The PDK used here is ASAP7 with modified .lib files: the timing, capacitance and power values were changed, while the .lef, .gds and wire RC files are unchanged. All results below are for the modified .lib, and differ from what the original PDK gives.

`src/rtl/dp_exec_sequencer.sv`:
```
// dp_exec_sequencer: five-state controller (IDLE/READ/SHIFT/EXEC/WB) for one data-processing
// command around an external ALU and shifter. Conditional execution is built when DP_COND_EXEC_EN is defined.
module dp_exec_sequencer #(
   parameter int DW  = 32,
   parameter int RAW = 4
) (
   input  logic           clk,
   input  logic           rst_n,
   input  logic           cmd_valid,
   output logic           cmd_ready,
   input  logic [3:0]     cmd_op,
   input  logic [RAW-1:0] cmd_rd,
   input  logic [RAW-1:0] cmd_rn,
   input  logic [RAW-1:0] cmd_rm,
   input  logic [11:0]    cmd_i,
   input  logic [1:0]     cmd_am,
   input  logic           cmd_s,
   input  logic           cmd_wb,
   output logic [RAW-1:0] rf_ra,
   output logic [RAW-1:0] rf_rb,
   input  logic [DW-1:0]  rf_rdata_a,
   input  logic [DW-1:0]  rf_rdata_b,
   output logic           rf_we,
   output logic [RAW-1:0] rf_wa,
   output logic [DW-1:0]  rf_wd,
   output logic [3:0]     alu_op,
   output logic [DW-1:0]  alu_a,
   output logic [DW-1:0]  alu_b,
   output logic           alu_cin,
   input  logic [DW-1:0]  alu_out,
   input  logic           alu_z,
   input  logic           alu_n,
   input  logic           alu_c,
   input  logic           alu_v,
   output logic [DW-1:0]  sh_rm,
   output logic [11:0]    sh_i,
   output logic [1:0]     sh_am,
   input  logic [DW-1:0]  sh_n,
   output logic           done,
   output logic           res_err,
`ifdef DP_COND_EXEC_EN
   input  logic [3:0]     cmd_cond,
   output logic           res_skip,
`endif
   output logic [3:0]     flags
);

   typedef enum logic [2:0] {S_IDLE, S_READ, S_SHIFT, S_EXEC, S_WB} state_t;

   state_t          state_q, state_d;
   logic [3:0]      flags_q, flags_d;
   logic [3:0]      op_q;
   logic [RAW-1:0]  rd_q, rn_q, rm_q;
   logic [11:0]     i_q;
   logic [1:0]      am_q;
   logic            s_q, wb_q, err_q;
   logic [DW-1:0]   opa_q, opb_q, op2_q, res_q;
   logic [3:0]      aflags_q;
   logic            skip;

`ifdef DP_COND_EXEC_EN
   logic skip_q;

   // ARM condition codes over {N,Z,C,V}; 1111 never passes.
   function automatic logic cond_pass(input logic [3:0] c, input logic [3:0] f);
      logic n, z, cc, v;
      {n, z, cc, v} = f;
      case (c)
         4'd0:    cond_pass = z;
         4'd1:    cond_pass = ~z;
         4'd2:    cond_pass = cc;
         4'd3:    cond_pass = ~cc;
         4'd4:    cond_pass = n;
         4'd5:    cond_pass = ~n;
         4'd6:    cond_pass = v;
         4'd7:    cond_pass = ~v;
         4'd8:    cond_pass = cc & ~z;
         4'd9:    cond_pass = ~cc | z;
         4'd10:   cond_pass = (n == v);
         4'd11:   cond_pass = (n != v);
         4'd12:   cond_pass = ~z & (n == v);
         4'd13:   cond_pass = z | (n != v);
         4'd14:   cond_pass = 1'b1;
         default: cond_pass = 1'b0;
      endcase
   endfunction

   assign skip     = skip_q;
   assign res_skip = (state_q == S_WB) & skip_q;
`else
   assign skip = 1'b0;
`endif

   always_ff @(posedge clk or negedge rst_n) begin
      if (!rst_n) begin
         state_q <= S_IDLE;
         flags_q <= 4'b0000;
      end else begin
         state_q <= state_d;
         flags_q <= flags_d;
      end
   end

   always_comb begin
      state_d   = state_q;
      flags_d   = flags_q;
      cmd_ready = 1'b0;
      rf_we     = 1'b0;
      done      = 1'b0;
      res_err   = 1'b0;
      case (state_q)
         S_IDLE: begin
            cmd_ready = 1'b1;
            if (cmd_valid) state_d = S_READ;
         end
         S_READ:  state_d = S_SHIFT;
         S_SHIFT: state_d = S_EXEC;
         S_EXEC:  state_d = S_WB;
         S_WB: begin
            state_d = S_IDLE;
            done    = 1'b1;
            res_err = err_q;
            rf_we   = wb_q & ~err_q & ~skip;
            // Logical/transfer ops keep C and V; arithmetic ops take all four.
            if (s_q & ~err_q & ~skip)
               flags_d = (op_q <= 4'd5) ? aflags_q : {aflags_q[3:2], flags_q[1:0]};
         end
         default: state_d = S_IDLE;
      endcase
   end

   always_ff @(posedge clk or negedge rst_n) begin
      if (!rst_n) begin
         op_q     <= '0;
         rd_q     <= '0;
         rn_q     <= '0;
         rm_q     <= '0;
         i_q      <= '0;
         am_q     <= '0;
         s_q      <= 1'b0;
         wb_q     <= 1'b0;
         err_q    <= 1'b0;
         opa_q    <= '0;
         opb_q    <= '0;
         op2_q    <= '0;
         res_q    <= '0;
         aflags_q <= '0;
`ifdef DP_COND_EXEC_EN
         skip_q   <= 1'b0;
`endif
      end else begin
         if (state_q == S_IDLE && cmd_valid) begin
            op_q  <= cmd_op;
            rd_q  <= cmd_rd;
            rn_q  <= cmd_rn;
            rm_q  <= cmd_rm;
            i_q   <= cmd_i;
            am_q  <= cmd_am;
            s_q   <= cmd_s;
            wb_q  <= cmd_wb;
            err_q <= (cmd_op > 4'd12);
`ifdef DP_COND_EXEC_EN
            skip_q <= ~cond_pass(cmd_cond, flags_q);
`endif
         end
         if (state_q == S_READ) begin
            opa_q <= rf_rdata_a;
            opb_q <= rf_rdata_b;
         end
         if (state_q == S_SHIFT) op2_q <= sh_n;
         if (state_q == S_EXEC) begin
            res_q    <= alu_out;
            aflags_q <= {alu_n, alu_z, alu_c, alu_v};
         end
      end
   end

   // Datapath drives come straight from captured registers, so they hold between uses.
   assign rf_ra   = rn_q;
   assign rf_rb   = rm_q;
   assign rf_wa   = rd_q;
   assign rf_wd   = res_q;
   assign sh_rm   = opb_q;
   assign sh_i    = i_q;
   assign sh_am   = am_q;
   assign alu_op  = op_q;
   assign alu_a   = opa_q;
   assign alu_b   = op2_q;
   assign alu_cin = flags_q[1];
   assign flags   = flags_q;

endmodule

```
`config.mk`:
```
export PLATFORM = asap7
export DESIGN_NAME = dp_exec_sequencer
export DESIGN_NICKNAME = d
export VERILOG_FILES = /design/src/rtl/dp_exec_sequencer.sv
export SDC_FILE = /design/constraint.sdc
export NUM_CORES = 1
export LEC_CHECK = 0
export BUFFER_PORTS_ARGS = -buffer_cell BUFx2_ASAP7_75t_R
export CAP_MARGIN = 20
export CORE_MARGIN = 0.75
export CORE_UTILIZATION = 40
export CORNER = WC
export CTS_CLUSTER_SIZE = 24
export DETAILED_ROUTE_END_ITERATION = 10
export GPL_TIMING_DRIVEN = 0
export PLACE_DENSITY = 0.68
export SLEW_MARGIN = 15
export SYNTH_ARGS = -nofsm -noshare
export SYNTH_HDL_FRONTEND = slang
export SYNTH_SLANG_ARGS = --single-unit
export WC_NLDM_LIB_FILES = /design/modified/asap7sc7p5t_AO_RVT_SS_nldm_211120.lib /design/modified/asap7sc7p5t_INVBUF_RVT_SS_nldm_220122.lib /design/modified/asap7sc7p5t_OA_RVT_SS_nldm_211120.lib /design/modified/asap7sc7p5t_SIMPLE_RVT_SS_nldm_211120.lib /design/modified/asap7sc7p5t_SEQ_RVT_SS_nldm_220123.lib
```
`constraint.sdc`:
```
# times in ps, capacitances in fF
create_clock -name clk -period 600 [get_ports clk]
set_input_delay 180 -clock clk [delete_from_list [all_inputs] [get_ports clk]]
set_output_delay 180 -clock clk [all_outputs]
set_load 2 [all_outputs]
```
`asap7_excerpts/config.mk`:
```
# Excerpt of asap7/config.mk
# A value set with ?= is a default, which the design's own settings replace.
export DONT_USE_CELLS          = *x1p*_ASAP7* *xp*_ASAP7*
export DONT_USE_CELLS          += SDF* ICG*
export PLACE_DENSITY ?= 0.60
export MIN_ROUTING_LAYER       ?= M2
export MIN_CLK_ROUTING_LAYER   ?= M4
export MAX_ROUTING_LAYER       ?= M7
```
`asap7_excerpts/tech.lef`:
```
# Excerpt of asap7/lef/asap7_tech_1x_201209.lef
LAYER M1
  TYPE ROUTING ;
  DIRECTION VERTICAL ;
  PITCH 0.036 ;
  WIDTH 0.018 ;
END M1
LAYER M2
  TYPE ROUTING ;
  DIRECTION HORIZONTAL ;
  WIDTH 0.018 ;
  PITCH 0.045 0.036 ;
END M2
LAYER M3
  TYPE ROUTING ;
  DIRECTION VERTICAL ;
  PITCH 0.036 ;
  WIDTH 0.018 ;
END M3
LAYER M4
  TYPE ROUTING ;
  DIRECTION HORIZONTAL ;
  PITCH 0.048 ;
  WIDTH 0.024 ;
END M4
LAYER M5
  TYPE ROUTING ;
  DIRECTION VERTICAL ;
  PITCH 0.048 ;
  WIDTH 0.024 ;
END M5
LAYER M6
  TYPE ROUTING ;
  DIRECTION HORIZONTAL ;
  PITCH 0.064 ;
  WIDTH 0.032 ;
END M6
LAYER M7
  TYPE ROUTING ;
  DIRECTION VERTICAL ;
  PITCH 0.064 ;
  WIDTH 0.032 ;
  TYPE ROUTING ;
  DIRECTION VERTICAL ;
END M7
# Excerpt of asap7/lef/asap7sc7p5t_28_R_1x_220121a.lef
SITE asap7sc7p5t
  CLASS CORE ;
  SIZE 0.054 BY 0.270 ;
END asap7sc7p5t
```
`asap7_excerpts/setRC.tcl`:
```
# Excerpt of asap7/setRC.tcl
# Resistance in kohm and capacitance in fF, per um of wire. Final timing uses extracted values instead.
set_layer_rc -layer M2 -resistance 4.62311E-02 -capacitance 1.84542E-01
set_layer_rc -layer M3 -resistance 3.63251E-02 -capacitance 1.53955E-01
set_layer_rc -layer M4 -resistance 2.03083E-02 -capacitance 1.89434E-01
set_layer_rc -layer M5 -resistance 1.93005E-02 -capacitance 1.71593E-01
set_layer_rc -layer M6 -resistance 1.18619E-02 -capacitance 1.76146E-01
set_layer_rc -layer M7 -resistance 1.25311E-02 -capacitance 1.47030E-01
set_wire_rc -signal -resistance 3.23151E-02 -capacitance 1.73323E-01
set_wire_rc -clock -resistance 5.13971E-02 -capacitance 1.44549E-01
```
`asap7_excerpts/modified/cells.lib`:
```
/* Modified .lib (not the original ASAP7 values) */
/* Excerpt of the modified library that the flow read. Cells: for some kinds of gate, the type with
   the most total area after synthesis of run 1. It also covers part of the worst setup path after
   layout of run 1. Some of that path's arcs have their delay table, with only the index points near
   the path's slews and loads. Further tables are examples, with their first few index points only.
   All files have the units and conditions of the first. Other cells, attributes and tables are
   omitted. */
/* /design/modified/asap7sc7p5t_AO_RVT_SS_nldm_211120.lib (modified) */
library (asap7sc7p5t_AO_RVT_SS_nldm_211120) {
  delay_model : table_lookup;
  capacitive_load_unit (1,ff);
  leakage_power_unit : "1pW";
  time_unit : "1ps";
  voltage_unit : "1V";
  nom_voltage : 0.63;
  lu_table_template (delay_template_7x7_x1) {
    variable_1 : input_net_transition;
    variable_2 : total_output_net_capacitance;
  }
  power_lut_template (power_template_7x7_x1) {
    variable_1 : input_transition_time;
    variable_2 : total_output_net_capacitance;
  }
  cell (AO21x1_ASAP7_75t_R) {
    area : 0.08748;
    leakage_power () {
      value : 1834.91;
    }
    pin (Y) {
      direction : output;
      function : "(A1 * A2) + (B)";
      timing () {
        related_pin : "A1";
        timing_sense : positive_unate;
        timing_type : combinational;
        cell_rise (delay_template_7x7_x1) {
          index_1 ("5, 10, 20");
          index_2 ("0.72, 1.44");
          values ( \
            "42.4376, 51.468", \
            "44.6093, 53.6451", \
            "48.8095, 57.7863" \
          );
        }
      }
      internal_power () {
        related_pin : "B";
        when : "(!A1 * !A2)";
        rise_power (power_template_7x7_x1) {
          index_1 ("5, 10, 20");
          index_2 ("0.72, 1.44, 2.88");
          values ( \
            "0.0503661, 0.0520184, 0.0532811", \
            "0.0489072, 0.0506234, 0.0520054", \
            "0.0462248, 0.0477432, 0.0494626" \
          );
        }
      }
    }
    pin (A1) {
      direction : input;
      capacitance : 0.550521;
    }
    pin (A2) {
      direction : input;
      capacitance : 0.56523;
    }
    pin (B) {
      direction : input;
      capacitance : 0.566181;
    }
  }
}
/* /design/modified/asap7sc7p5t_INVBUF_RVT_SS_nldm_220122.lib (modified) */
library (asap7sc7p5t_INVBUF_RVT_SS_nldm_211120) {
  lu_table_template (delay_template_7x7_x1) {
    variable_1 : input_net_transition;
    variable_2 : total_output_net_capacitance;
  }
  cell (BUFx12f_ASAP7_75t_R) {
    area : 0.26244;
    leakage_power () {
      value : 23083.4;
    }
    pin (Y) {
      direction : output;
      function : "A";
    }
    pin (A) {
      direction : input;
      capacitance : 2.24106;
    }
  }
  cell (BUFx3_ASAP7_75t_R) {
    area : 0.08748;
    pin (Y) {
      direction : output;
      function : "A";
      timing () {
        related_pin : "A";
        timing_sense : positive_unate;
        timing_type : combinational;
        cell_rise (delay_template_7x7_x1) {
          index_1 ("20, 40");
          index_2 ("1.44, 2.88");
          values ( \
            "28.7717, 32.7297", \
            "35.8795, 39.8831" \
          );
        }
      }
    }
    pin (A) {
      direction : input;
      capacitance : 0.605338;
    }
  }
  cell (INVx1_ASAP7_75t_R) {
    area : 0.04374;
    leakage_power () {
      value : 1697.18;
    }
    pin (Y) {
      direction : output;
      function : "!A";
      timing () {
        related_pin : "A";
        timing_sense : negative_unate;
        timing_type : combinational;
        cell_rise (delay_template_7x7_x1) {
          index_1 ("40, 80");
          index_2 ("0.72, 1.44, 2.88");
          values ( \
            "36.5035, 48.5554, 66.7995", \
            "48.3811, 65.1627, 90.3624" \
          );
        }
      }
    }
    pin (A) {
      direction : input;
      capacitance : 0.601917;
    }
  }
}
/* /design/modified/asap7sc7p5t_OA_RVT_SS_nldm_211120.lib (modified) */
library (asap7sc7p5t_OA_RVT_SS_nldm_211120) {
  lu_table_template (delay_template_7x7_x1) {
    variable_1 : input_net_transition;
    variable_2 : total_output_net_capacitance;
  }
  cell (OA21x2_ASAP7_75t_R) {
    area : 0.10206;
    leakage_power () {
      value : 4641.96;
    }
    pin (Y) {
      direction : output;
      function : "(A1 * B) + (A2 * B)";
      timing () {
        related_pin : "A1";
        timing_sense : positive_unate;
        timing_type : combinational;
        cell_rise (delay_template_7x7_x1) {
          index_1 ("5, 10, 20");
          index_2 ("1.44, 2.88");
          values ( \
            "54.6571, 65.1591", \
            "57.4284, 67.9449", \
            "63.6771, 74.1434" \
          );
        }
      }
    }
    pin (A1) {
      direction : input;
      capacitance : 0.533525;
    }
    pin (A2) {
      direction : input;
      capacitance : 0.564641;
    }
    pin (B) {
      direction : input;
      capacitance : 0.552872;
    }
  }
}
/* /design/modified/asap7sc7p5t_SIMPLE_RVT_SS_nldm_211120.lib (modified) */
library (asap7sc7p5t_SIMPLE_RVT_SS_nldm_211120) {
  lu_table_template (delay_template_7x7_x1) {
    variable_1 : input_net_transition;
    variable_2 : total_output_net_capacitance;
  }
  power_lut_template (power_template_7x7_x1) {
    variable_1 : input_transition_time;
    variable_2 : total_output_net_capacitance;
  }
  cell (AND3x1_ASAP7_75t_R) {
    area : 0.08748;
    leakage_power () {
      value : 1809.36;
    }
    pin (Y) {
      direction : output;
      function : "(A * B * C)";
      timing () {
        related_pin : "C";
        timing_sense : positive_unate;
        timing_type : combinational;
        cell_rise (delay_template_7x7_x1) {
          index_1 ("20, 40, 80");
          index_2 ("0.72, 1.44, 2.88");
          values ( \
            "39.7059, 45.9282, 56.7853", \
            "43.7078, 49.9543, 60.7891", \
            "50.1817, 56.6032, 67.7284" \
          );
        }
      }
    }
    pin (A) {
      direction : input;
      capacitance : 0.592561;
    }
    pin (B) {
      direction : input;
      capacitance : 0.552024;
    }
    pin (C) {
      direction : input;
      capacitance : 0.55117;
    }
  }
  cell (AND3x2_ASAP7_75t_R) {
    area : 0.10206;
    pin (Y) {
      direction : output;
      function : "(A * B * C)";
      timing () {
        related_pin : "A";
        timing_sense : positive_unate;
        timing_type : combinational;
        cell_rise (delay_template_7x7_x1) {
          index_1 ("40, 80, 160");
          index_2 ("1.44, 2.88, 5.76");
          values ( \
            "52.666, 59.67, 71.4092", \
            "64.1914, 71.3469, 83.1153", \
            "80.8249, 88.1524, 100.082" \
          );
        }
      }
    }
    pin (A) {
      direction : input;
      capacitance : 0.591913;
    }
    pin (B) {
      direction : input;
      capacitance : 0.550241;
    }
    pin (C) {
      direction : input;
      capacitance : 0.5856;
    }
  }
  cell (NAND2x1_ASAP7_75t_R) {
    area : 0.08748;
    leakage_power () {
      value : 2233.58;
    }
    pin (Y) {
      direction : output;
      function : "(!A) + (!B)";
      timing () {
        related_pin : "A";
        timing_sense : negative_unate;
        timing_type : combinational;
        cell_rise (delay_template_7x7_x1) {
          index_1 ("5, 10, 20");
          index_2 ("0.72, 1.44");
          values ( \
            "14.3414, 18.8888", \
            "15.9167, 20.5032", \
            "19.3061, 23.8648" \
          );
        }
      }
    }
    pin (A) {
      direction : input;
      capacitance : 1.03589;
    }
    pin (B) {
      direction : input;
      capacitance : 1.03538;
    }
  }
  cell (NOR2x1_ASAP7_75t_R) {
    area : 0.08748;
    leakage_power () {
      value : 3002.62;
    }
    pin (Y) {
      direction : output;
      function : "(!A * !B)";
      timing () {
        related_pin : "A";
        timing_sense : negative_unate;
        timing_type : combinational;
        cell_rise (delay_template_7x7_x1) {
          index_1 ("5, 10, 20");
          index_2 ("0.72, 1.44");
          values ( \
            "14.7814, 19.7105", \
            "16.5114, 21.4771", \
            "19.5063, 24.5091" \
          );
        }
      }
      internal_power () {
        related_pin : "B";
        rise_power (power_template_7x7_x1) {
          index_1 ("5, 10, 20");
          index_2 ("0.72, 1.44, 2.88");
          values ( \
            "0.162947, 0.165319, 0.166621", \
            "0.158578, 0.161423, 0.163803", \
            "0.155054, 0.157368, 0.160921" \
          );
        }
      }
    }
    pin (A) {
      direction : input;
      capacitance : 1.07183;
    }
    pin (B) {
      direction : input;
      capacitance : 1.08945;
    }
  }
  cell (OR2x2_ASAP7_75t_R) {
    area : 0.08748;
    leakage_power () {
      value : 2081.09;
    }
    pin (Y) {
      direction : output;
      function : "(A) + (B)";
      timing () {
        related_pin : "A";
        timing_sense : positive_unate;
        timing_type : combinational;
        cell_rise (delay_template_7x7_x1) {
          index_1 ("5, 10");
          index_2 ("1.44, 2.88");
          values ( \
            "38.9619, 46.8871", \
            "41.7745, 49.6922" \
          );
        }
      }
    }
    pin (A) {
      direction : input;
      capacitance : 0.439922;
    }
    pin (B) {
      direction : input;
      capacitance : 0.452744;
    }
  }
  cell (TIEHIx1_ASAP7_75t_R) {
    area : 0.04374;
    leakage_power () {
      value : 2.41503;
    }
    pin (H) {
      direction : output;
      function : "1";
    }
  }
}
/* /design/modified/asap7sc7p5t_SEQ_RVT_SS_nldm_220123.lib (modified) */
library (asap7sc7p5t_SEQ_RVT_SS_nldm_220123) {
  lu_table_template (delay_template_7x7) {
    variable_1 : input_net_transition;
    variable_2 : total_output_net_capacitance;
  }
  power_lut_template (passive_power_template_7x1) {
    variable_1 : input_transition_time;
  }
  cell (DFFASRHQNx1_ASAP7_75t_R) {
    area : 0.37908;
    leakage_power () {
      value : 6727.38;
    }
    pin (QN) {
      direction : output;
      function : "IQN";
      timing () {
        related_pin : "CLK";
        timing_sense : non_unate;
        timing_type : rising_edge;
        cell_fall (delay_template_7x7) {
          index_1 ("10, 20, 40, 80");
          index_2 ("0.72, 1.44, 2.88");
          values ( \
            "117.514, 130.919, 151.222", \
            "122.807, 136.178, 156.489", \
            "132.682, 146.052, 166.376", \
            "148.434, 161.856, 182.182" \
          );
        }
      }
    }
    pin (CLK) {
      direction : input;
      capacitance : 0.525118;
      internal_power () {
        when : "(!D * !RESETN * !SETN * !QN)";
        rise_power (passive_power_template_7x1) {
          index_1 ("5, 10");
          values ( \
            "0.17406, 0.172771" \
          );
        }
      }
    }
    pin (D) {
      direction : input;
      capacitance : 0.638651;
    }
    pin (RESETN) {
      direction : input;
      capacitance : 0.85187;
    }
    pin (SETN) {
      direction : input;
      capacitance : 1.24196;
    }
    ff (IQN,IQNN) {
      clear : "!SETN";
      clocked_on : "CLK";
      next_state : "!D";
      preset : "!RESETN";
    }
  }
}
```
(results with the modified .lib)
* Cells and area after synthesis of run 1, for the excerpt's cell types *
instances and area
  cell              count  total area (um^2)
  DFFASRHQNx1       172    65.202
  NOR2x1            165    14.434
  AO21x1            115    10.060
  INVx1             166    7.261
  BUFx12f           9      2.362
  BUFx3             18     1.575
  AND3x1            7      0.612
  OA21x2            3      0.306
  NAND2x1           3      0.262
  OR2x2             1      0.087
  TIEHIx1           1      0.044
  other types (12)  71     7.654
  total             731    109.860

* Cell delays on the worst setup path of the routed design of run 1 *
With extracted wires. A load is pins plus wire; the timer also models wire resistance, so a delay can differ from the table's value at that load.

launch
  kind = register to output
  clock arrival at the launching flip-flop = 138.1 ps

arcs
  cell         arc      edges       wire delay to the input (ps)  input slew (ps)  load (fF)  cell delay (ps)  arrival at the output (ps)
  DFFASRHQNx1  CLK->QN  rise->fall  0.0                           31.4             1.27       138.7            276.8
  INVx1        A->Y     fall->rise  0.1                           60.1             1.29       53.8             330.7
  AND3x2       A->Y     rise->rise  0.1                           63.3             1.96       61.9             392.6
  AND3x1       C->Y     rise->rise  0.1                           30.0             0.71       41.6             434.4
  BUFx3        A->Y     rise->rise  0.0                           23.3             2.57       32.9             467.3

at the end point
  arrival time = 467.7 ps
  data required time = 420.0 ps
  setup slack = -47.7 ps

(results with the modified .lib)
==> flow_results.xml, run 1 <==
<?xml version="1.0" encoding="UTF-8"?>
<metrics>
  <group name="status">
    <metric name="outcome" unit="">complete, but fails checks</metric>
    <metric name="violations" unit="">setup timing</metric>
  </group>
  <group name="final_layout">
    <metric name="num-nets-final" unit="">1429</metric>
    <metric name="layout.filler_cells" unit="">1496</metric>
    <metric name="synthToLayoutAreaGrowth" unit="%">40.7</metric>
    <metric name="final_layout_size_suffix_gt1_share" unit="%">37.2</metric>
    <metric name="antenna_cells_inserted" unit="">0</metric>
    <metric name="final_cell_area" unit="sq um">155</metric>
    <metric name="final_cells" unit="">1397</metric>
  </group>
  <group name="worst_setup_path">
    <metric name="rrSetupSlack" unit="ps">67</metric>
    <metric name="critical_path.startpoint_type" unit="">flip-flop</metric>
    <metric name="cp_max_fo" unit="">3</metric>
    <metric name="critical_path_arrival" unit="ps">468</metric>
    <metric name="worstSetupPathType" unit="">flip-flop to output port</metric>
    <metric name="critPathRequiredTime" unit="ps">420</metric>
    <metric name="kind_of_end_point_of_the_critical_path" unit="">output port</metric>
  </group>
  <group name="logic_synthesis">
    <metric name="netlist_area" unit="sq um">110</metric>
    <metric name="post-synth-top-area-fraction" unit="%">59.3</metric>
    <metric name="netlist_top_cells_count" unit="">172 x DFFASRHQNx1, 166 x INVx1, 165 x NOR2x1, 115 x AO21x1, 50 x AO21x2</metric>
    <metric name="synth.avg_cell_area" unit="sq um">0.150</metric>
    <metric name="synth_seq_cells" unit="">172</metric>
    <metric name="seq_area_frac_synth" unit="%">59.3</metric>
    <metric name="synth.yosys.warnings" unit="">1</metric>
    <metric name="asr_flop_ratio_synth" unit="%">100</metric>
    <metric name="synthFlopType" unit="">DFFASRHQNx1</metric>
    <metric name="synth_top_cells_by_area" unit="">DFFASRHQNx1 59%, NOR2x1 13%, AO21x1 9.2%, INVx1 6.6%, AO21x2 4.6%</metric>
    <metric name="postSynthCellCount" unit="">731</metric>
    <metric name="synthDominantAreaCellType" unit="">DFFASRHQNx1</metric>
    <metric name="synth.distinct_cells" unit="">23</metric>
    <metric name="yosys.cell_count.top_type" unit="">DFFASRHQNx1</metric>
  </group>
  <group name="global_route">
    <metric name="total_global_route_track_usage" unit="%">9.51</metric>
    <metric name="maximum_number_of_pins_on_one_net_before_global_route_repair" unit="">47</metric>
    <metric name="first_pass_grt_wire_length" unit="um">3970</metric>
    <metric name="first_global_vias" unit="">7998</metric>
    <metric name="global_route.overflow_total" unit="">0</metric>
  </group>
  <group name="drt">
    <metric name="number_of_drc_markers_after_the_initial_detailed_route_iteration" unit="">111</metric>
    <metric name="viasPerCell" unit="">5.74</metric>
    <metric name="drt_first_pass_iters" unit="">3</metric>
    <metric name="drc" unit="">0</metric>
    <metric name="postRouteAntennaNets" unit="">0</metric>
    <metric name="wl" unit="um">2510</metric>
    <metric name="wl_per_cell" unit="um">1.79</metric>
    <metric name="route.vias.total" unit="">8021</metric>
  </group>
  <group name="clock_tree">
    <metric name="root_buffer" unit="">BUFx4</metric>
    <metric name="clock_latency" unit="ps">138</metric>
    <metric name="cts.reportedPaths.clkPinSlew" unit="ps">31</metric>
    <metric name="clock_tree_from_tritoncts" unit="">built</metric>
    <metric name="cts_max_path_buffers" unit="">2</metric>
    <metric name="cts-htree-levels" unit="">4</metric>
    <metric name="cts_made_buffers" unit="">17</metric>
    <metric name="clkSinkCount" unit="">172</metric>
  </group>
  <group name="sta">
    <metric name="worst_slew_pin_slew" unit="ps">112</metric>
    <metric name="rsz_0062_raised_after_global_routing" unit="">yes</metric>
    <metric name="fmaxAchievable" unit="GHz">1.54</metric>
    <metric name="finalWorstSetupSlack" unit="ps">-47.7</metric>
    <metric name="final_max_slew_viol_count" unit="">0</metric>
    <metric name="finalWorstPathRequiredPeriod" unit="ps">648</metric>
    <metric name="final-setup-viol-count" unit="">3</metric>
    <metric name="finalHoldViolations" unit="">0</metric>
    <metric name="fin_crit_sh" unit="%">108</metric>
    <metric name="clock-skew-final" unit="ps">10.5</metric>
    <metric name="maxSlewHeadroom" unit="%">65.1</metric>
  </group>
  <group name="pwr">
    <metric name="power.static_leakage" unit="nW">2860</metric>
    <metric name="fin_total_pwr" unit="mW">1.37</metric>
    <metric name="cellPowerDensity" unit="nW/um^2">8840</metric>
    <metric name="worst_ir_drop_vdd" unit="mV">4.85</metric>
  </group>
  <group name="placement">
    <metric name="gp_routability_congestion" unit="">0.537</metric>
    <metric name="io_buffers" unit="">333</metric>
    <metric name="dpl.cell_count" unit="">1361</metric>
    <metric name="post-dp-hpwl" unit="um">1950</metric>
    <metric name="place_area" unit="sq um">147</metric>
  </group>
  <group name="floorplanning">
    <metric name="initial_standard_cell_utilization_of_the_core" unit="%">40.4</metric>
    <metric name="core-area" unit="sq um">272</metric>
    <metric name="ports_placed_on_the_boundary" unit="">334</metric>
    <metric name="die-area" unit="sq um">327</metric>
    <metric name="chipHeight" unit="um">18.1</metric>
    <metric name="chipWidth" unit="um">18.1</metric>
    <metric name="rows" unit="">61</metric>
  </group>
  <group name="worst_hold_path">
    <metric name="worst_min_delay_path_category" unit="">input port to async pin</metric>
  </group>
  <group name="job">
    <metric name="drv_cap" unit="">0</metric>
  </group>
</metrics>
-- worst paths after layout --
check | start | endpoint | cells after the start
max | state_q[2]$_DFFE_PN0P_ | rf_we | 4
min | rst_n | alu_b[10]$_DFFE_PN0P_ | 1
max reg2reg | state_q[0]$_DFFE_PN0P_ | alu_a[12]$_DFFE_PN0P_ | 7
min reg2reg | flags[0]$_DFFE_PN0P_ | flags[0]$_DFFE_PN0P_ | 1
max in group asynchronous | rst_n | rf_ra[3]$_DFFE_PN0P_ | 4
min in group clk | cmd_rn[2] | rf_ra[2]$_DFFE_PN0P_ | 2
-- flip-flops by register name, summed over array words and instances (netlist names), 3 cells and up --
name / count
alu_a: 32
state_q: 3
rf_rb: 4
sh_i: 12
rf_wd: 32
rf_ra: 4
rf_wa: 4
alu_op: 4
alu_b: 32
sh_rm: 32
aflags_q: 4
flags: 4
-- layout make-up --
| type | instances | area, sq um | share of cell area [%] |
|---|---|---|---|
| Buffer | 37 | 5.28 | 3.41 |
| Clock buffer | 24 | 5.04 | 3.26 |
| Clock inverter | 8 | 2.25 | 1.45 |
| Inverter | 168 | 7.39 | 4.78 |
| Multi-Input combinational cell | 352 | 31.9 | 20.6 |
| Sequential cell | 172 | 65.2 | 42.2 |
| Tap cell | 122 | 3.56 | 2.30 |
| Tie cell | 172 | 7.52 | 4.87 |
| Timing Repair Buffer | 342 | 26.5 | 17.1 |
-- per-stage QoR --
stage          setup slack [ps]  TNS, ps  utilization [%]  hold slack [ps]
4_1_cts                   -49.5     -135             56.8             19.3
5_1_grt                   -64.4     -192             56.8             11.0
3_3_place_gp               -280   -46016             53.3              137
6_report                  -47.7     -132             56.8             22.5
3_5_place_dp               39.6        0             54.0              139
2_1_floorplan              75.9        0                -              132
-- critical path, stage by stage, from the launching register on --
cell and delay, ps:
DFFASRHQNx1 139, INVx1 54, AND3x2 62, AND3x1 42, BUFx3 33
-- timing repair --
| action | 4_1_cts | 5_1_grt |
|---|---|---|
| endpoints found under the setup margin | 5 | 5 |
| setup buffers | 5 | 0 |
| gates resized for setup | 5 | 0 |
| hold buffers | 0 | 0 |
| pin swaps | 0 | 0 |
| endpoints found under the hold margin | 0 | 0 |
-- logic make-up after synthesis --
logic type	count (synthesis)	synth area share, %
compound gates	172	14.5
buf+inv	206	11.6
flops	172	59.3
other cells	1	0.0398
simple gates	180	14.5
-- metal layers --
metal	share of wire [%]	GRT usage [%]	routed length, um	vias to the layer above
M1	-	-	-	3072
M2	37	21.3	922	4195
M3	43	17.2	1070	565
M4	13	4.72	335	189
M5	7.1	4.43	179	0
M6	0	0	0	0
M7	0	0	0	-
-- cell usage in the layout, fill, tap and decap left out, types with 6 or more instances in the layout --
cell,n
BUFx2,335
DFFASRHQNx1,172
TIEHIx1,172
INVx1,165
NOR2x1,165
AO21x1,115
AO21x2,50
BUFx3,19
BUFx10,16
BUFx12f,15
BUFx6f,7
AND3x1,6
-- power breakdown --
group | switching, mW | leakage (nW) | internal, mW
Sequential | 0.0993 | 662 | 0.368
Clock | 0.125 | 258 | 0.116
Combinational | 0.371 | 1940 | 0.284
Power figures use the tool's default switching activity.
==> run 2: changes to the inputs <==
--- a/config.mk
+++ b/config.mk
@@ -12,7 +12,6 @@
 export CORNER = WC
 export CTS_CLUSTER_SIZE = 24
 export DETAILED_ROUTE_END_ITERATION = 10
-export GPL_TIMING_DRIVEN = 0
 export PLACE_DENSITY = 0.68
 export SLEW_MARGIN = 15
 export SYNTH_ARGS = -nofsm -noshare
(results with the modified .lib)
==> run 2 against run 1 <==
  * The flow still finishes with violations (setup timing)
  * Maximum frequency up 1.1%
  * Core utilization down 1.9 points
  * First-iteration DRC count up 89%
  * Count of clock-buffer cells in the layout down 1
  * Worst setup slack better by 7.3 ps
  * Critical path depth unchanged
  * Global-route usage down 0.54 points
  * Sequential power about the same
  * Via count down 2.1%
  * Non-clock buffer count down 22
  * Final area down 3.3%
  * Critical path type unchanged
  * Critical endpoint unchanged
==> flow_results.xml, run 2 (same netlist as run 1, synthesis figures left out) <==
<?xml version="1.0" encoding="UTF-8"?>
<metrics>
  <group name="status">
    <metric name="outcome" unit="">complete, but fails checks</metric>
    <metric name="violations" unit="">setup timing</metric>
  </group>
  <group name="pwr">
    <metric name="fin_total_pwr" unit="mW">1.31</metric>
    <metric name="internal_power" unit="uW">734</metric>
    <metric name="sequential_share_of_power" unit="%">35.6</metric>
    <metric name="netSwitchingFraction" unit="%">43.9</metric>
    <metric name="p_switching" unit="uW">577</metric>
    <metric name="share_of_power_burned_in_combinational_logic" unit="%">47.0</metric>
    <metric name="worst_ir_drop_vdd" unit="mV">4.63</metric>
    <metric name="cellPowerDensity" unit="nW/um^2">8780</metric>
    <metric name="power.clock.fraction" unit="%">17.4</metric>
    <metric name="power.static_leakage" unit="nW">2590</metric>
  </group>
  <group name="clock_tree">
    <metric name="cts-htree-levels" unit="">4</metric>
    <metric name="root_buffer" unit="">BUFx4</metric>
    <metric name="clock_latency" unit="ps">137</metric>
    <metric name="cts_hold_repair.buffers" unit="">0</metric>
    <metric name="cts.reportedPaths.clkPinSlew" unit="ps">30</metric>
    <metric name="cts_made_buffers" unit="">17</metric>
    <metric name="clkSinkCount" unit="">172</metric>
    <metric name="clock_tree_from_tritoncts" unit="">built</metric>
    <metric name="cts_max_path_buffers" unit="">2</metric>
  </group>
  <group name="final_layout">
    <metric name="layout.filler_cells" unit="">1497</metric>
    <metric name="postLayoutCoreUtil" unit="%">55.0</metric>
    <metric name="final_layout_size_suffix_gt1_share" unit="%">36.0</metric>
    <metric name="num-nets-final" unit="">1407</metric>
    <metric name="commonest_cells_after_routing_fill_and_taps_aside" unit="">338 x BUFx2, 172 x DFFASRHQNx1, 172 x TIEHIx1, 165 x INVx1, 165 x NOR2x1</metric>
    <metric name="sequential_area" unit="sq um">65.2</metric>
    <metric name="synthToLayoutAreaGrowth" unit="%">36.1</metric>
    <metric name="combined_area_of_the_multi_input_logic_cells" unit="sq um">31.9</metric>
    <metric name="antenna_cells_inserted" unit="">0</metric>
    <metric name="layout.cells.most_common" unit="">BUFx2</metric>
  </group>
  <group name="floorplanning">
    <metric name="die-area" unit="sq um">327</metric>
    <metric name="chipWidth" unit="um">18.1</metric>
    <metric name="ports_placed_on_the_boundary" unit="">334</metric>
    <metric name="rows" unit="">61</metric>
    <metric name="core-area" unit="sq um">272</metric>
    <metric name="chipHeight" unit="um">18.1</metric>
    <metric name="initial_standard_cell_utilization_of_the_core" unit="%">40.4</metric>
  </group>
  <group name="placement">
    <metric name="post-dp-hpwl" unit="um">1810</metric>
    <metric name="gp_routability_congestion" unit="">0.550</metric>
    <metric name="dp_worst_setup_slack" unit="ps">86.2</metric>
    <metric name="io_buffers" unit="">333</metric>
  </group>
  <group name="sta">
    <metric name="maxSlewHeadroom" unit="%">26.8</metric>
    <metric name="fin_crit_sh" unit="%">107</metric>
    <metric name="final-setup-viol-count" unit="">4</metric>
    <metric name="finalWorstSetupSlack" unit="ps">-40.4</metric>
    <metric name="fmaxAchievable" unit="GHz">1.56</metric>
    <metric name="clock-skew-final" unit="ps">9.92</metric>
    <metric name="final_max_slew_viol_count" unit="">0</metric>
    <metric name="rsz_0062_raised_after_global_routing" unit="">yes</metric>
    <metric name="finalHoldViolations" unit="">0</metric>
    <metric name="final.hold.worst_slack" unit="ps">31.3</metric>
    <metric name="post_route_setup_tns" unit="ps">-122</metric>
    <metric name="worst_slew_pin_slew" unit="ps">234</metric>
    <metric name="finalWorstPathRequiredPeriod" unit="ps">640</metric>
  </group>
  <group name="worst_setup_path">
    <metric name="critical_path.startpoint_type" unit="">flip-flop</metric>
    <metric name="cp_max_fo" unit="">3</metric>
    <metric name="critical_path_arrival" unit="ps">460</metric>
    <metric name="kind_of_end_point_of_the_critical_path" unit="">output port</metric>
    <metric name="critPathRequiredTime" unit="ps">420</metric>
    <metric name="crit_path_start" unit="">state_q[2]$_DFFE_PN0P_</metric>
    <metric name="worstSetupPathType" unit="">flip-flop to output port</metric>
    <metric name="r2r_start" unit="">state_q[1]$_DFFE_PN0P_</metric>
  </group>
  <group name="global_route">
    <metric name="first_global_vias" unit="">7680</metric>
    <metric name="total_global_route_track_usage" unit="%">8.97</metric>
    <metric name="maximum_number_of_pins_on_one_net_before_global_route_repair" unit="">74</metric>
    <metric name="global_route.overflow_total" unit="">0</metric>
    <metric name="first_pass_grt_wire_length" unit="um">3760</metric>
  </group>
  <group name="drt">
    <metric name="postRouteAntennaNets" unit="">0</metric>
    <metric name="drt_first_pass_iters" unit="">3</metric>
    <metric name="route.vias.total" unit="">7854</metric>
    <metric name="drc" unit="">0</metric>
    <metric name="wl_per_cell" unit="um">1.74</metric>
    <metric name="number_of_drc_markers_after_the_initial_detailed_route_iteration" unit="">210</metric>
    <metric name="viasPerCell" unit="">5.72</metric>
    <metric name="wl" unit="um">2390</metric>
  </group>
  <group name="job">
    <metric name="drv_cap" unit="">0</metric>
  </group>
  <group name="worst_hold_path">
    <metric name="worst_min_delay_path_category" unit="">input port to async pin</metric>
  </group>
</metrics>
## run 2: cell count changes in the layout (fill, tap and decap cells not counted), moves of 2 or more
cell,change
BUFx3,-14
BUFx12f,-10
BUFx2,+3
BUFx10,+2
BUFx24,-2
BUFx4f,-2
CKINVDCx6p67,-2
INVx3,+2
## run 2: per-stage QoR
stage,std cells,instance area (sq um)
5_1_grt,1374,150
3_3_place_gp,1335,142
3_5_place_dp,1335,142
6_report,1374,150
2_1_floorplan,902,117
4_1_cts,1371,149
## run 2: final cells by class
cell class | instances | area share, %
well taps | 122 | 2.38
flip-flops and latches | 172 | 43.6
inverters | 168 | 4.94
clock buffers | 23 | 3.21
repair buffers | 357 | 18.4
tie cells | 172 | 5.03
clock inverters | 8 | 1.12
multi-input cells | 352 | 21.3
## run 2: worst max-delay path, cell delays in order (launching register included)
cell and delay [ps]:
DFFASRHQNx1 137, INVx1 51, AND3x2 60, AND3x1 42, BUFx3 32
## run 2: metal layers
layer / share of wire, % / routed length, um / vias to the layer above / GRT usage (%)
M7: 0 / 0 / - / 0
M6: 0 / 0 / 0 / 0
M5: 6.4 / 152 / 2 / 3.55
M4: 15 / 353 / 190 / 5.21
M3: 43 / 1020 / 605 / 15.9
M2: 36 / 862 / 4030 / 20.3
M1: - / - / 3027 / -
## run 2: worst paths after layout
check	depth (start not counted)	slack, ps	endpoint
hold / removal	1	31	alu_b[7]$_DFFE_PN0P_
setup / recovery	4	-40	rf_we
hold reg to reg	1	141	flags[0]$_DFFE_PN0P_
max in group asynchronous	2	336	rf_wd[19]$_DFFE_PN0P_
setup reg to reg	5	68	rf_wd[7]$_DFFE_PN0P_
min in group clk	2	86	rf_wd[26]$_DFFE_PN0P_
## run 2: what timing repair did
item | 4_1_cts | 5_1_grt
gates resized for setup | 5 | 3
setup buffers | 5 | 3
hold endpoints to repair | 0 | 0
endpoints found under the setup margin | 4 | 6
pin swaps | 1 | 0
## run 2: power groups by stage
| stage | clock network [mW] | registers (mW) | logic, mW |
|---|---|---|---|
| 4_1_cts | 0.231 | 0.469 | 0.620 |
| 6_report | 0.228 | 0.468 | 0.617 |
| 2_1_floorplan | 0 | 0.462 | 0.473 |
| 3_5_place_dp | 0 | 0.472 | 0.614 |
| 3_3_place_gp | 0 | 0.473 | 0.605 |
| 5_1_grt | 0.240 | 0.477 | 0.656 |
==> run 3: changes to the inputs <==
--- a/config.mk
+++ b/config.mk
@@ -7,7 +7,6 @@
 export LEC_CHECK = 0
 export BUFFER_PORTS_ARGS = -buffer_cell BUFx2_ASAP7_75t_R
 export CAP_MARGIN = 20
-export CORE_MARGIN = 0.75
 export CORE_UTILIZATION = 40
 export CORNER = WC
 export CTS_CLUSTER_SIZE = 24
(results with the modified .lib)
==> run 3 against run 2 <==
  * The flow still finishes with violations (setup timing)
  * Combinational power is 1% lower
  * Global-route usage is 0.22 points lower
  * Clock skew is 1.7 ps higher
  * Sequential share of layout area is 0.060 points higher
  * Total power is 1.4% lower
  * Non-clock buffer count is 4 lower
  * Largest cell class unchanged
==> flow_results.xml, run 3 (same netlist as run 1, synthesis figures left out) <==
<?xml version="1.0" encoding="UTF-8"?>
<metrics>
  <group name="status">
    <metric name="outcome" unit="">complete, but fails checks</metric>
    <metric name="violations" unit="">setup timing</metric>
  </group>
  <group name="worst_hold_path">
    <metric name="worst_min_delay_path_category" unit="">input port to async pin</metric>
  </group>
  <group name="sta">
    <metric name="final_max_slew_viol_count" unit="">0</metric>
    <metric name="finalHoldViolations" unit="">0</metric>
    <metric name="final-setup-viol-count" unit="">4</metric>
    <metric name="finalWorstPathRequiredPeriod" unit="ps">640</metric>
    <metric name="finalWorstSetupSlack" unit="ps">-39.7</metric>
    <metric name="clock-skew-final" unit="ps">11.6</metric>
    <metric name="fmaxAchievable" unit="GHz">1.56</metric>
    <metric name="rsz_0062_raised_after_global_routing" unit="">yes</metric>
    <metric name="worst_slew_pin_slew" unit="ps">227</metric>
    <metric name="fin_crit_sh" unit="%">107</metric>
    <metric name="maxSlewHeadroom" unit="%">29.0</metric>
  </group>
  <group name="worst_setup_path">
    <metric name="critical_path.slowest_cell" unit="">DFFASRHQNx1</metric>
    <metric name="kind_of_end_point_of_the_critical_path" unit="">output port</metric>
    <metric name="worstSetupPathType" unit="">flip-flop to output port</metric>
    <metric name="critical_path_arrival" unit="ps">460</metric>
    <metric name="critical_path.startpoint_type" unit="">flip-flop</metric>
    <metric name="cp_max_fo" unit="">3</metric>
    <metric name="crit_path_cell_trace" unit="">INVx2 &gt; AND3x4 &gt; AND3x1 &gt; BUFx3</metric>
    <metric name="critPathRequiredTime" unit="ps">420</metric>
    <metric name="critical-path-max-stage-delay" unit="ps">147</metric>
  </group>
  <group name="floorplanning">
    <metric name="core-area" unit="sq um">272</metric>
    <metric name="initial_standard_cell_utilization_of_the_core" unit="%">40.4</metric>
    <metric name="rows" unit="">61</metric>
    <metric name="die-area" unit="sq um">345</metric>
    <metric name="ports_placed_on_the_boundary" unit="">334</metric>
    <metric name="chipWidth" unit="um">18.6</metric>
    <metric name="chipHeight" unit="um">18.6</metric>
  </group>
  <group name="pwr">
    <metric name="fin_total_pwr" unit="mW">1.29</metric>
    <metric name="worst_ir_drop_vdd" unit="mV">4.81</metric>
    <metric name="power.static_leakage" unit="nW">2520</metric>
    <metric name="cellPowerDensity" unit="nW/um^2">8670</metric>
  </group>
  <group name="drt">
    <metric name="route.vias.total" unit="">7798</metric>
    <metric name="drc" unit="">0</metric>
    <metric name="wl" unit="um">2480</metric>
    <metric name="number_of_drc_markers_after_the_initial_detailed_route_iteration" unit="">157</metric>
    <metric name="viasPerCell" unit="">5.69</metric>
    <metric name="wl_per_cell" unit="um">1.81</metric>
    <metric name="drt_first_pass_iters" unit="">4</metric>
    <metric name="postRouteAntennaNets" unit="">0</metric>
  </group>
  <group name="global_route">
    <metric name="maximum_number_of_pins_on_one_net_before_global_route_repair" unit="">80</metric>
    <metric name="first_pass_grt_wire_length" unit="um">3850</metric>
    <metric name="global_route.overflow_total" unit="">0</metric>
    <metric name="first_global_vias" unit="">7478</metric>
    <metric name="total_global_route_track_usage" unit="%">8.75</metric>
  </group>
  <group name="placement">
    <metric name="post-dp-hpwl" unit="um">1910</metric>
    <metric name="io_buffers" unit="">333</metric>
    <metric name="gp_routability_congestion" unit="">0.546</metric>
  </group>
  <group name="clock_tree">
    <metric name="clock_tree_from_tritoncts" unit="">built</metric>
    <metric name="cts.reportedPaths.clkPinSlew" unit="ps">30</metric>
    <metric name="root_buffer" unit="">BUFx4</metric>
    <metric name="clkSinkCount" unit="">172</metric>
    <metric name="cts-htree-levels" unit="">4</metric>
    <metric name="clock_latency" unit="ps">140</metric>
    <metric name="cts_max_path_buffers" unit="">2</metric>
    <metric name="cts_made_buffers" unit="">17</metric>
  </group>
  <group name="final_layout">
    <metric name="num-nets-final" unit="">1403</metric>
    <metric name="commonest_cells_after_routing_fill_and_taps_aside" unit="">340 x BUFx2, 172 x DFFASRHQNx1, 172 x TIEHIx1, 165 x NOR2x1, 164 x INVx1</metric>
    <metric name="layout.cells.most_common" unit="">BUFx2</metric>
    <metric name="antenna_cells_inserted" unit="">0</metric>
    <metric name="postLayoutCoreUtil" unit="%">54.9</metric>
    <metric name="synthToLayoutAreaGrowth" unit="%">35.9</metric>
    <metric name="layout.filler_cells" unit="">1496</metric>
    <metric name="final_layout_size_suffix_gt1_share" unit="%">35.9</metric>
  </group>
  <group name="job">
    <metric name="drv_cap" unit="">0</metric>
  </group>
</metrics>
[run 3: cell types whose count changed in the layout (fill, tap and decap cells not counted), moves of 2 or more]
cell | previous run | this run
BUFx6f | 8 | 4
BUFx2 | 338 | 340
INVx5 | 1 | 3
BUFx12f | 5 | 0
CKINVDCx8 | 0 | 2
BUFx3 | 5 | 3
BUFx10 | 18 | 20
[run 3: routing by layer]
| metal | global-route usage, % | up-vias | wire [um] | share of wire [%] |
|---|---|---|---|---|
| M1 | - | 3020 | - | - |
| M2 | 18.8 | 4029 | 872 | 35 |
| M3 | 15.0 | 561 | 1040 | 42 |
| M4 | 6.30 | 188 | 401 | 16 |
| M5 | 3.83 | 0 | 175 | 7.0 |
| M6 | 0 | 0 | 0 | 0 |
| M7 | 0 | - | 0 | 0 |
[run 3: layout make-up]
cell class                      instances  area, sq um  share of cell area, %
Tie cell                              172         7.52                   5.04
Multi-Input combinational cell        352         32.0                   21.4
Sequential cell                       172         65.2                   43.7
Clock buffer                           17         3.37                   2.26
Timing Repair Buffer                  353         26.7                   17.9
Clock inverter                         15         3.54                   2.37
Inverter                              168         7.41                   4.96
Tap cell                              122         3.56                   2.38
[run 3: worst paths after layout]
check | startpoint | to | slack, ps | depth (start not counted)
max | state_q[2]$_DFFE_PN0P_ | rf_we | -40 | 4
min | rst_n | alu_b[6]$_DFFE_PN0P_ | 33 | 1
max reg2reg | state_q[0]$_DFFE_PN0P_ | alu_a[3]$_DFFE_PN0P_ | 30 | 5
min reg2reg | flags[0]$_DFFE_PN0P_ | flags[0]$_DFFE_PN0P_ | 146 | 1
max in group asynchronous | rst_n | flags[2]$_DFFE_PN0P_ | 346 | 2
min in group clk | alu_out[30] | rf_wd[30]$_DFFE_PN0P_ | 82 | 2
[run 3: power breakdown]
part | leakage, nW | internal [mW] | switching [mW] | total (mW)
combinational | 1640 | 0.251 | 0.356 | 0.608
sequential | 662 | 0.368 | 0.101 | 0.469
clock | 216 | 0.0873 | 0.130 | 0.217
total | 2520 | 0.705 | 0.587 | 1.29
[run 3: what timing repair did]
action,CTS,global route
setup endpoints to repair,4,6
gates resized for setup,4,4
gates cloned,0,0
hold buffers,0,0
pin swaps,0,0
setup buffers,5,2
[run 3: critical path: cells and delay by family (launching register included)]
family | cells | cell delay, ps
simple gates | 2 | 96
flops | 1 | 147
buf+inv | 2 | 80
[run 3: per-stage QoR]
step	setup TNS (ps)	cell area, sq um	std cells	hold slack (ps)	setup WS [ps]
after floorplan	0	117	902	132	75.9
after detailed placement	0	142	1332	139	64.9
after CTS	-140	149	1369	37.2	-52.7
after global routing	-195	149	1371	24.4	-63.2
final	-102	149	1371	32.9	-39.7
after global placement	0	142	1332	139	72.4
